### src/rtl/fwd_scoreboard_pkg.sv
// Shared WISC pipeline constants: datapath defaults and the opcodes the decoder's
// destination resolver keys on, plus the select-width helper for forwarding logic.
package fwd_scoreboard_pkg;

    localparam int DATA_W_DEF = 16;
    localparam int REG_AW_DEF = 3;

    localparam logic [4:0] OP_JAL  = 5'b00110;
    localparam logic [4:0] OP_JALR = 5'b00111;
    localparam logic [4:0] OP_STU  = 5'b10011;
    localparam logic [4:0] OP_LBI  = 5'b11000;
    localparam logic [4:0] OP_SLBI = 5'b10010;

    // Select 0 is the register file, 1..depth are result positions.
    function automatic int sel_w(input int depth);
        return $clog2(depth + 1);
    endfunction

endpackage

### src/rtl/fwd_match.sv
// One decode source compared against all in-flight producer tags; the youngest
// (lowest slot index) match wins and reports whether its data is still too early.
module fwd_match #(
    parameter int REG_AW   = 3,
    parameter int DEPTH    = 3,
    parameter int LOAD_RDY = 2,
    parameter int SEL_W    = 2
) (
    input  logic [REG_AW-1:0]             i_src_reg,
    input  logic                          i_src_used,
    input  logic [DEPTH-1:0]              i_tag_vld,
    input  logic [DEPTH-1:0]              i_tag_ld,
    input  logic [DEPTH-1:0][REG_AW-1:0]  i_tag_reg,
    output logic [SEL_W-1:0]              o_sel,
    output logic                          o_hit,
    output logic                          o_load_haz
);

    always_comb begin
        o_sel      = '0;
        o_hit      = 1'b0;
        o_load_haz = 1'b0;
        if (i_src_used) begin
            // Walk oldest to youngest so the youngest match overwrites.
            for (int k = DEPTH - 1; k >= 0; k--) begin
                if (i_tag_vld[k] && (i_tag_reg[k] == i_src_reg)) begin
                    o_hit      = 1'b1;
                    o_sel      = SEL_W'(k + 1);
                    o_load_haz = i_tag_ld[k] && ((k + 1) < LOAD_RDY);
                end
            end
        end
    end

endmodule

### src/rtl/fwd_scoreboard.sv
// Operand-forwarding and load-use hazard unit between decode and execute:
// tracks producer tags per stage, stalls on early loads, registers forward selects.
module fwd_scoreboard
    import fwd_scoreboard_pkg::*;
#(
    parameter int DATA_W   = DATA_W_DEF,
    parameter int REG_AW   = REG_AW_DEF,
    parameter int DEPTH    = 3,
    parameter int NSRC     = 2,
    parameter int LOAD_RDY = 2,
    localparam int SEL_W   = sel_w(DEPTH)
) (
    input  logic                      clk,
    input  logic                      rst,
    input  logic                      pipe_hold,
    input  logic                      flush,
    input  logic                      id_valid,
    input  logic                      id_wr_en,
    input  logic [REG_AW-1:0]         id_wr_reg,
    input  logic                      id_is_load,
    input  logic [NSRC*REG_AW-1:0]    id_src_reg,
    input  logic [NSRC-1:0]           id_src_used,
    input  logic [NSRC*DATA_W-1:0]    ex_rf_data,
    input  logic [DEPTH*DATA_W-1:0]   res_data,
    output logic                      stall,
    output logic [NSRC*DATA_W-1:0]    ex_opnd,
    output logic [NSRC*SEL_W-1:0]     ex_fwd_sel
);

    logic [DEPTH-1:0]              r_vld;
    logic [DEPTH-1:0]              r_wr;
    logic [DEPTH-1:0]              r_ld;
    logic [DEPTH-1:0][REG_AW-1:0]  r_reg;
    logic [NSRC-1:0][SEL_W-1:0]    r_sel;

    logic [NSRC-1:0][SEL_W-1:0]    w_cand;
    logic [NSRC-1:0]               w_hit;
    logic [NSRC-1:0]               w_haz;
    logic [NSRC-1:0][DATA_W-1:0]   w_opnd;
    logic                          w_stall;
    logic                          w_bubble;
    logic                          w_bad_fwd;

    for (genvar g = 0; g < NSRC; g++) begin : g_src
        fwd_match #(
            .REG_AW   (REG_AW),
            .DEPTH    (DEPTH),
            .LOAD_RDY (LOAD_RDY),
            .SEL_W    (SEL_W)
        ) u_match (
            .i_src_reg  (id_src_reg[g*REG_AW +: REG_AW]),
            .i_src_used (id_src_used[g]),
            .i_tag_vld  (r_vld & r_wr),
            .i_tag_ld   (r_ld),
            .i_tag_reg  (r_reg),
            .o_sel      (w_cand[g]),
            .o_hit      (w_hit[g]),
            .o_load_haz (w_haz[g])
        );
    end

    assign w_stall  = id_valid & ~flush & (|w_haz);
    assign w_bubble = w_stall | flush | ~id_valid;
    assign stall    = w_stall;

    always_ff @(posedge clk) begin
        if (!rst) begin
            r_vld <= '0;
            r_wr  <= '0;
            r_ld  <= '0;
            r_reg <= '0;
            r_sel <= '0;
        end else if (!pipe_hold) begin
            // Flush also kills the instruction leaving EX this edge.
            for (int k = DEPTH - 1; k >= 1; k--) begin
                r_vld[k] <= r_vld[k-1] & ~(flush && (k == 1));
                r_wr[k]  <= r_wr[k-1];
                r_ld[k]  <= r_ld[k-1];
                r_reg[k] <= r_reg[k-1];
            end
            r_vld[0] <= ~w_bubble;
            r_wr[0]  <= id_wr_en;
            r_ld[0]  <= id_is_load;
            r_reg[0] <= id_wr_reg;
            for (int i = 0; i < NSRC; i++)
                r_sel[i] <= (w_stall | flush) ? '0 : w_cand[i];
        end
    end

    always_comb begin
        for (int i = 0; i < NSRC; i++) begin
            w_opnd[i] = ex_rf_data[i*DATA_W +: DATA_W];
            for (int j = 1; j <= DEPTH; j++)
                if (r_sel[i] == SEL_W'(j))
                    w_opnd[i] = res_data[(j-1)*DATA_W +: DATA_W];
        end
    end

    assign ex_opnd    = w_opnd;
    assign ex_fwd_sel = r_sel;

    // Position p is fed by the producer now in slot p; a load there before
    // LOAD_RDY means the stall logic let a consumer through too early.
    always_comb begin
        w_bad_fwd = 1'b0;
        for (int i = 0; i < NSRC; i++)
            for (int p = 1; p < DEPTH; p++)
                if ((r_sel[i] == SEL_W'(p)) && (p < LOAD_RDY) &&
                    r_vld[p] && r_wr[p] && r_ld[p])
                    w_bad_fwd = 1'b1;
    end

    always_ff @(posedge clk) begin
        if (rst) assert (!w_bad_fwd);
    end

endmodule

### config.mk
export PLATFORM = asap7
export DESIGN_NAME = fwd_scoreboard
export DESIGN_NICKNAME = d
export VERILOG_FILES = /design/src/rtl/fwd_scoreboard_pkg.sv /design/src/rtl/fwd_match.sv /design/src/rtl/fwd_scoreboard.sv
export SDC_FILE = /design/constraint.sdc
export NUM_CORES = 1
export LEC_CHECK = 0
export BUFFER_PORTS_ARGS = -buffer_cell BUFx4_ASAP7_75t_R
export CORE_ASPECT_RATIO = 1.2
export CORE_UTILIZATION = 44
export CORNER = BC
export DETAILED_ROUTE_END_ITERATION = 8
export GPL_ROUTABILITY_DRIVEN = 0
export PLACE_DENSITY = 0.79
export REMOVE_ABC_BUFFERS = 1
export SLEW_MARGIN = 5
export SYNTH_ARGS = -nofsm -noshare
export SYNTH_HDL_FRONTEND = slang
export SYNTH_SLANG_ARGS = --single-unit
### constraint.sdc
# times in ps, capacitances in fF
create_clock -name clk -period 150 [get_ports clk]
set_input_delay 30 -clock clk [delete_from_list [all_inputs] [get_ports clk]]
set_output_delay 30 -clock clk [all_outputs]
set_load 0.5 [all_outputs]
==> results of run 1 <==
-- worst max-delay path, cell delays in order, from the launching register on --
cell and delay, ps:
DFFHQNx2 54, BUFx6f 22, NAND2x1 8, OA211x2 25, INVx1 6, OA21x2 15, BUFx4 17
-- cells in the final DEF, fill, tap and decap left out, types with 3 or more instances in the layout --
master / instances
NAND2x1: 43
BUFx4f: 4
OA21x2: 33
INVx2: 6
OR3x1: 3
AND4x1: 4
AOI21x1: 3
BUFx3: 21
AO32x1: 3
XOR2x1: 6
DFFHQNx1: 16
NOR2x1: 3
OA211x2: 46
BUFx4: 108
OR2x2: 3
INVx1: 54
XNOR2x2: 12
DFFHQNx2: 4
BUFx2: 4
AO21x1: 34
OR5x1: 4
XOR2x2: 6
AND2x2: 33
BUFx6f: 40
-- kinds of logic after synthesis --
| logic type | after synthesis |
|---|---|
| AOI/OAI and AO/OA | 123 |
| and+or+nand+nor | 97 |
| buffers and inverters | 85 |
| xor gates and xnor gates | 24 |
| DFF | 20 |
-- stage by stage --
step,cell area (sq um),hold WS (ps),worst slack [ps],TNS (ps),util (%)
2_1_floorplan,34.37,31.75,-128.8,-4508,-
3_3_place_gp,53.14,51.23,-22.97,-702.9,66.61
3_5_place_dp,53.14,51.35,-24.75,-762.0,66.61
4_1_cts,56.51,10.33,-64.92,-2146,70.83
5_1_grt,56.91,8.813,-71.55,-2385,71.33
6_report,56.91,10.65,-67.27,-2191,71.33
-- power by group through the flow --
| stage | logic [W] | registers, W | clock network, W |
|---|---|---|---|
| 6_report | 0.000345 | 0.000224 | 0.0000997 |
| 5_1_grt | 0.000357 | 0.000225 | 0.000106 |
| 4_1_cts | 0.000341 | 0.000224 | 0.000100 |
| 3_5_place_dp | 0.000331 | 0.000232 | 0 |
| 3_3_place_gp | 0.000328 | 0.000231 | 0 |
| 2_1_floorplan | 0.000164 | 0.000231 | 0 |
-- what timing repair did --
action | in CTS | in global routing
pin swaps | 14 | 14
gates cloned | 4 | 0
resized for setup | 77 | 19
setup buffers | 10 | 1
endpoints found under the setup margin | 42 | 42
-- routing by layer --
layer | global-route usage [%] | share of wire (%) | up-vias | wire [um]
M1 | - | - | 1477 | -
M2 | 22.43 | 33 | 1874 | 346
M3 | 22.45 | 47 | 261 | 501
M4 | 3.169 | 16 | 45 | 169
M5 | 2.060 | 4.1 | 0 | 44
M6 | 0 | 0 | 0 | 0
M7 | 0 | 0 | - | 0
-- cell type report --
class / count / area (sq um) / share of cell area [%]
well taps: 72 / 2.100 / 3.689
multi-input cells: 244 / 25.91 / 45.53
flip-flops and latches: 20 / 5.890 / 10.35
clock inverters: 1 / 0.07290 / 0.1281
repair buffers: 176 / 19.76 / 34.72
clock buffers: 3 / 0.2187 / 0.3843
inverters: 63 / 2.960 / 5.201
-- path summary, 6_finish.rpt --
path | from | end | slack, ps | cells after the start
worst min register to register | r_vld[0] | r_vld[0] | 53 | 2
worst max register to register | r_reg[0] | ex_fwd_sel[2] | -17 | 5
worst min-delay path | id_src_used[0] | ex_fwd_sel[0] | 11 | 2
worst max-delay path | ex_fwd_sel[3] | ex_opnd[22] | -67 | 6
==> reports/metrics.yaml, run 1 <==
place:
  place_inst: 562
  port_buffers: 134
  dp_hpwl_um: 826
floorplan:
  dieArea_sq_um: 122.1
  io_pins: 135
  rows: 36
  initial_core_util_pct: 45.08
  die_h_um: 11.90
  core-area_sq_um: 79.78
  die-width_um: 10.25
clock_network:
  ctsRootBufferMaster: "BUFx2"
  h-tree-depth: 1
  hold_buffers: 0
  insertion_delay_ps: 36
  cts_tree: "done"
  clkSinkCount: 20
  cts_buffer_depth: 2
  cts_buffers: 3
  path_clk_slew_ps: 28
sta:
  finalWorstSetupSlack_ps: -67.27
  worst_slew_pin_slew_ps: 57.18
  relSlewSlack_pct: 82.13
  fmax_mhz: 4603
  finClkSkew_ps: 3.554
  fin_crit_sh_pct: 144.8
  slew_violations: 0
  finalCriticalPeriod_ps: 217.3
  finalHoldViolations: 0
  setup_viol: 42
  rsz0062_at_grt: "yes"
pwr:
  sequentialPowerShare_pct: 33.5
  powerDensity_nw_per_um2: 11750
  power.internal_w: 0.0004853
  power.total_w: 0.0006689
  p_switching_w: 0.0001836
  p_clk_share_pct: 14.9
  pwr-share-comb_pct: 51.6
  ir_drop_mv: 3.408
  sw_frac_of_total_pct: 27.45
  p_leak_nw: 43.44
routing:
  finalWirelength_um: 1062
  vias_per_cell: 6.316
  dr.pass1.iters: 3
  drc_errors: 0
  num_vias: 3657
  drtIter0Drc: 79
  final_antenna_net_count: 0
  wl_per_cell_um: 1.834
setup_path:
  cp-start-kind: "flop"
  critPathCaptureType: "primary output"
  critical_path_class: "reg -> out"
  cp_max_fo: 19
  worstPathRequired_ps: 120
  arrival_ps: 187
synth:
  synth_common_cells: "INVx1, OA211x2, NAND2x1"
  synth-compound-area-share_pct: 36.48
  synthArstFlopShare_pct: 0
  synth_xor_area_share_pct: 10.94
  synth.distinct_cells: 23
  ys_seq_area_share_pct: 16.21
  synth_area_sq_um: 35.97
  yosysTopAreaCellShare_pct: 16.21
  synth-adder-area-share_pct: 0
  syn_inst: 349
  synth_warnings: 1
  synth_area_leaders: "DFFHQNx1, OA211x2, NAND2x1, OA21x2, AND2x2"
  synth_top_cell_by_area: "DFFHQNx1"
  syn-mean-instance-area_sq_um: 0.1031
  synth_most_common_cell: "INVx1"
  synth_simple_gate_area_share_pct: 24.24
  synth-main-ff-cell: "DFFHQNx1"
  synth-seq-cells: 20
  synth_comb_area_leader: "compound AO/OA/AOI/OAI gates"
global_routing:
  grt_remaining_overflow: 0
  track_usage_pct: 10.41
  grt_pass1_vias: 3517
  grt_max_degree: 33
  grt_first_pass_wirelength_um: 1630
finish:
  num-nets-final: 606
  largest_reg_flops: 9
  syn2layout_area_growth_pct: 58.21
  fin_cells: 579
  diodes: 0
  fillers: 429
  drive_above_1_share_pct: 65.48
status:
  failed_checks: "negative setup slack"
  status: "finished, violations left"
hold_path:
  hp-class: "in -> reg"
run:
  cap_violations: 0
Note: power is estimated with default switching activity, not from simulation.
==> run 2: changes to the inputs <==
--- a/config.mk
+++ b/config.mk
@@ -6,12 +6,14 @@
 export NUM_CORES = 1
 export LEC_CHECK = 0
 export BUFFER_PORTS_ARGS = -buffer_cell BUFx4_ASAP7_75t_R
+export CELL_PAD_IN_SITES_DETAIL_PLACEMENT = 1
+export CELL_PAD_IN_SITES_GLOBAL_PLACEMENT = 2
 export CORE_ASPECT_RATIO = 1.2
-export CORE_UTILIZATION = 44
+export CORE_UTILIZATION = 24
 export CORNER = BC
 export DETAILED_ROUTE_END_ITERATION = 8
 export GPL_ROUTABILITY_DRIVEN = 0
-export PLACE_DENSITY = 0.79
+export PLACE_DENSITY_LB_ADDON = 0.1
 export REMOVE_ABC_BUFFERS = 1
 export SLEW_MARGIN = 5
 export SYNTH_ARGS = -nofsm -noshare
==> reports/metrics.yaml, run 2 (same netlist as run 1, synthesis figures left out) <==
status:
  status: "finished, violations left"
  failed_checks: "negative setup slack"
setup_path:
  critPathCaptureType: "primary output"
  reg2reg_from: "r_reg[0]"
  cp_max_fo: 9  # -10
  timing.rr.end: "ex_fwd_sel[0]"
  ff2ff_setup_slack_ps: -21  # -4 ps
  critical_path_class: "reg -> out"
  cp-start-kind: "flop"
  crit_start: "ex_fwd_sel[1]"
  worstPathRequired_ps: 120  # about the same
  arrival_ps: 189  # +2 ps
  r2r_cells: 6  # +1
  crit_path_end: "ex_opnd[14]"
run:
  cap_violations: 0  # unchanged
sta:
  slew_violations: 0  # unchanged
  finClkSkew_ps: 2.310  # -1.244 ps
  fmax_mhz: 4566  # -0.80%
  setup_viol: 39  # -7.1%
  relSlewSlack_pct: 82.77  # +0.64 points
  rsz0062_at_grt: "yes"
  finalHoldViolations: 0  # unchanged
  finalCriticalPeriod_ps: 219.0  # +1.757 ps
  worst_slew_pin_slew_ps: 55.14  # -2.036 ps
  finalWorstSetupSlack_ps: -69.02  # -1.757 ps
  fin_crit_sh_pct: 146.0  # +1.2 points
routing:
  dr.pass1.iters: 4  # +1
  drc_errors: 0  # unchanged
  finalWirelength_um: 1264  # +19%
  wl_per_cell_um: 2.065  # +13%
  vias_per_cell: 6.083  # -3.7%
  drtIter0Drc: 55  # -30%
  final_antenna_net_count: 0  # unchanged
  num_vias: 3723  # +1.8%
finish:
  diodes: 0  # unchanged
  fillers: 1004  # +130%
  largest_reg_flops: 9  # unchanged
  utilization_pct: 40.10  # -31 points
  syn2layout_area_growth_pct: 64.09
  final_common_cell: "BUFx4"
  num-nets-final: 614  # +1.3%
  drive_above_1_share_pct: 67.70  # +2.2 points
  final_cell_mix: "BUFx4, INVx1, OA211x2, BUFx6f, NAND2x1"
floorplan:
  core-area_sq_um: 147.2  # +84%
  io_pins: 135  # unchanged
  rows: 49  # +36%
  die-width_um: 13.18  # +28%
  initial_core_util_pct: 24.44  # -21 points
  die_h_um: 15.41  # +29%
  dieArea_sq_um: 203.0  # +66%
place:
  port_buffers: 134  # unchanged
  dp_hpwl_um: 966.5  # +17%
pwr:
  pwr-share-comb_pct: 51.3  # -0.3 points
  p_clk_share_pct: 15.9  # +1.0 points
  ir_drop_mv: 3.561  # +4.5%
  p_leak_nw: 45.80  # +5.4%
  powerDensity_nw_per_um2: 11610  # -1.3%
  p_switching_w: 0.0001780  # -3.0%
  power.total_w: 0.0006851  # +2.4%
  sw_frac_of_total_pct: 25.99  # -1.5 points
  sequentialPowerShare_pct: 32.8  # -0.7 points
  power.internal_w: 0.0005070  # +4.5%
hold_path:
  hp-class: "in -> reg"
global_routing:
  track_usage_pct: 7.443  # -3.0 points
  grt_pass1_vias: 3734  # +6.2%
  grt_remaining_overflow: 0  # unchanged
  grt_first_pass_wirelength_um: 1934  # +19%
  grt_max_degree: 28  # -15%
clock_network:
  cts_buffers: 3  # unchanged
  h-tree-depth: 1  # unchanged
  hold_buffers: 0  # unchanged
  ctsRootBufferMaster: "BUFx4"
  cts_buffer_depth: 2  # unchanged
  insertion_delay_ps: 39  # +3 ps
  path_clk_slew_ps: 16  # -12 ps
  clkSinkCount: 20  # unchanged
  cts_tree: "done"
==> run 2: cell types whose count changed in the layout (fill, tap and decap cells not counted), moves of 3 or more <==
| cell | delta |
|---|---|
| NAND2x2 | +8 |
| BUFx4 | +6 |
| BUFx2 | -4 |
| NAND2x1 | -8 |
| BUFx3 | +3 |
| INVx2 | +3 |
==> run 2: layout make-up <==
type	instances	area [sq um]	area share (%)
sequential	20	5.905	10.00
inverter	63	2.887	4.891
tap	98	2.858	4.842
timing repair buffer	184	20.75	35.15
multi-input combinational	244	26.32	44.59
clock buffer	3	0.3062	0.5188
==> run 2: through the flow <==
step	instances	setup WS, ps	area [sq um]	hold slack [ps]	TNS, ps
2_1_floorplan	327	-128.8	34.37	31.75	-4508
3_3_place_gp	594	-26.92	54.66	51.82	-849.8
3_5_place_dp	594	-31.10	54.66	52.03	-898.2
4_1_cts	611	-68.84	57.53	9.580	-2320
5_1_grt	612	-75.07	59.02	8.143	-2520
6_report	612	-69.02	59.02	9.396	-2289
==> run 2: timing repair <==
action	CTS	global route
pin swaps	15	20
resized for setup	55	47
setup buffers	6	2
gates cloned	9	1
setup endpoints to repair	40	42
==> run 2: worst min-delay path by stage <==
stage                              start       endpoint  slack (ps)  cells after the start
after floorplan           id_src_used[0]  ex_fwd_sel[0]          32                      1
after global placement    id_src_used[0]  ex_fwd_sel[0]          52                      2
after detailed placement  id_src_used[0]  ex_fwd_sel[0]          52                      2
after CTS                 id_src_used[0]  ex_fwd_sel[0]          10                      2
after global routing      id_src_used[0]  ex_fwd_sel[0]           8                      2
final                     id_src_used[0]  ex_fwd_sel[0]           9                      2
==> run 2: worst max-delay path, stage by stage (launching register included) <==
cell      delay (ps)
DFFHQNx2          46
BUFx3             21
BUFx6f            17
AND2x2            16
AO21x1            15
OA21x2            16
BUFx4             18
==> run 2: power by group through the flow <==
stage                     sequential (W)  clock, W  combinational, W
after floorplan                 0.000231         0          0.000164
after global placement          0.000231         0          0.000335
after detailed placement        0.000231         0          0.000337
after CTS                       0.000225  0.000113          0.000344
after global routing            0.000226  0.000118          0.000365
final                           0.000225  0.000109          0.000351
==> run 2: per-layer routing <==
layer  wire [um]  global-route usage [%]  part of all wire [%]  vias to the layer above
M1             -                       -                     -                     1489
M2           496                   15.92                    39                     1971
M3           632                   16.04                    50                      184
M4            65                   1.294                   5.1                       79
M5            70                   2.633                   5.5                        0
M6             0                       0                     0                        0
M7             0                       0                     0                        -
==> run 3: changes to the inputs <==
==> constraint.sdc (replaced) <==
# times in ps, capacitances in fF
create_clock -name clk -period 150 [get_ports clk]
set_input_delay 22.5 -clock clk [delete_from_list [all_inputs] [get_ports clk]]
set_output_delay 22.5 -clock clk [all_outputs]
set_load 0.5 [all_outputs]
==> reports/metrics.yaml, run 3 (same netlist as run 1, synthesis figures left out) <==
status:
  status: "finished, violations left"
  failed_checks: "negative setup slack"
clock_network:
  insertion_delay_ps: 40  # about the same
  clkSinkCount: 20  # unchanged
  ctsRootBufferMaster: "BUFx4"
  cts_buffers: 3  # unchanged
  h-tree-depth: 1  # unchanged
  cts_buffer_depth: 2  # unchanged
  cts_tree: "done"
  path_clk_slew_ps: 19  # +3 ps
pwr:
  power.total_w: 0.0006978  # +1.9%
  sw_frac_of_total_pct: 26.97  # +0.98 points
  ir_drop_mv: 4.224  # +19%
  p_switching_w: 0.0001882  # +5.7%
  p_leak_nw: 46.17  # +0.81%
  power.internal_w: 0.0005095  # +0.50%
  pwr-share-comb_pct: 50.2  # -1.1 points
  sequentialPowerShare_pct: 32.2  # -0.6 points
  powerDensity_nw_per_um2: 11800  # +1.7%
  p_clk_share_pct: 17.6  # +1.7 points
finish:
  drive_above_1_share_pct: 67.45  # -0.26 points
  fillers: 1003  # -0.10%
  syn2layout_area_growth_pct: 64.41
  final_common_cell: "BUFx4"
  diodes: 0  # unchanged
  multi_input_area_sq_um: 26.03  # -1.1%
  largest_reg_flops: 9  # unchanged
  final_cell_mix: "BUFx4, BUFx6f, INVx1, OA211x2, NAND2x1"
  num-nets-final: 612  # -0.33%
  ff_latch_area_sq_um: 5.905  # unchanged
  utilization_pct: 40.18  # +0.079 points
run:
  cap_violations: 0  # unchanged
routing:
  finalWirelength_um: 1228  # -2.8%
  dr_wl_m4_um: 69  # +6.2%
  final_antenna_net_count: 0  # unchanged
  wl_per_cell_um: 2.010  # -2.7%
  drc_errors: 0  # unchanged
  m2Wirelength_um: 482  # -2.8%
  dr.pass1.iters: 4  # unchanged
  drtIter0Drc: 17  # -69%
  num_vias: 3672  # -1.4%
  vias_per_cell: 6.010  # -1.2%
  wl_m3_um: 603  # -4.6%
setup_path:
  cp-start-kind: "flop"
  worstPathRequired_ps: 128  # +8 ps
  critPathCaptureType: "primary output"
  critical_path_class: "reg -> out"
  arrival_ps: 190  # about the same
  cp_max_fo: 10  # +1
global_routing:
  grt_pass1_vias: 3699  # -0.94%
  grt_remaining_overflow: 0  # unchanged
  track_usage_pct: 7.326  # -0.12 points
  grt_max_degree: 24  # -14%
  grt_first_pass_wirelength_um: 1898  # -1.9%
place:
  port_buffers: 134  # unchanged
  dp_hpwl_um: 966.3  # about the same
sta:
  worst_slew_pin_slew_ps: 55.61  # +0.4709 ps
  fin_crit_sh_pct: 141.5  # -4.5 points
  final.setup.tns_ps: -2037  # +252.0 ps
  finalCriticalPeriod_ps: 212.3  # -6.732 ps
  finalHoldViolations: 0  # unchanged
  slew_violations: 0  # unchanged
  fmax_mhz: 4711  # +3.2%
  finClkSkew_ps: 2.413  # +0.1034 ps
  rsz0062_at_grt: "yes"
  relSlewSlack_pct: 82.62  # -0.15 points
  setup_viol: 41  # +5.1%
  finalWorstSetupSlack_ps: -62.29  # +6.732 ps
floorplan:
  rows: 49  # unchanged
  die-width_um: 13.18  # unchanged
  initial_core_util_pct: 24.44  # unchanged
  core-area_sq_um: 147.2  # unchanged
  io_pins: 135  # unchanged
  die_h_um: 15.41  # unchanged
  dieArea_sq_um: 203.0  # unchanged
hold_path:
  hp-class: "in -> reg"
-- run 3: cell count changes in the layout (fill, tap and decap cells not counted), sizes merged --
cell  change
BUF       -2
INV       +1
-- run 3: what timing repair did --
item                       CTS  global route
setup endpoints to repair   41            42
gates cloned                 6             0
gates resized for setup     82            45
pin swaps                   18            14
hold buffers                 0             1
hold endpoints to repair     0             1
setup buffers                8             4
-- run 3: worst paths after layout --
| check | to | startpoint | slack (ps) | cells after the start |
|---|---|---|---|---|
| setup / recovery | ex_opnd[9] | ex_fwd_sel[1] | -62 | 6 |
| hold / removal | r_vld[0] | rst | 3 | 3 |
| setup reg to reg | ex_fwd_sel[0] | r_reg[0] | -18 | 6 |
| hold reg to reg | r_vld[0] | r_vld[0] | 52 | 2 |
-- run 3: per-stage QoR --
step	hold WS, ps	setup slack (ps)	instances	area (sq um)
after CTS	0.06533	-62.06	608	57.65
after global placement	44.37	-19.32	590	54.14
after detailed placement	44.32	-21.85	590	54.14
after global routing	2.599	-66.67	611	59.14
final	2.720	-62.29	611	59.14
after floorplan	24.25	-121.3	327	34.37
-- run 3: worst max-delay path, stage by stage, from the launching register on --
cell      delay [ps]
DFFHQNx2          44
BUFx6f            20
BUFx6f            18
AND2x2            16
AO21x1            15
OA21x2            16
BUFx4             17
-- run 3: power groups by stage --
stage                     sequential, W  clock (W)  combinational, W
after floorplan                0.000231          0          0.000164
after global placement         0.000231          0          0.000331
after detailed placement       0.000231          0          0.000332
after CTS                      0.000224   0.000124          0.000344
after global routing           0.000225   0.000130          0.000365
final                          0.000224   0.000123          0.000351
-- run 3: cell type report --
| cell class | instances | area share (%) |
|---|---|---|
| clock buffer | 3 | 0.5178 |
| clock inverter | 1 | 0.1233 |
| inverter | 63 | 5.178 |
| multi-input combinational | 244 | 44.01 |
| sequential | 20 | 9.985 |
| tap | 98 | 4.832 |
| timing repair buffer | 182 | 35.35 |
-- run 3: metal layers --
| layer | up-vias | track usage (%) | share of wire [%] |
|---|---|---|---|
| M1 | 1488 | - | - |
| M2 | 1915 | 15.87 | 39 |
| M3 | 193 | 15.26 | 49 |
| M4 | 76 | 1.506 | 5.6 |
| M5 | 0 | 2.832 | 5.9 |
| M6 | 0 | 0 | 0 |
| M7 | - | 0 | 0 |
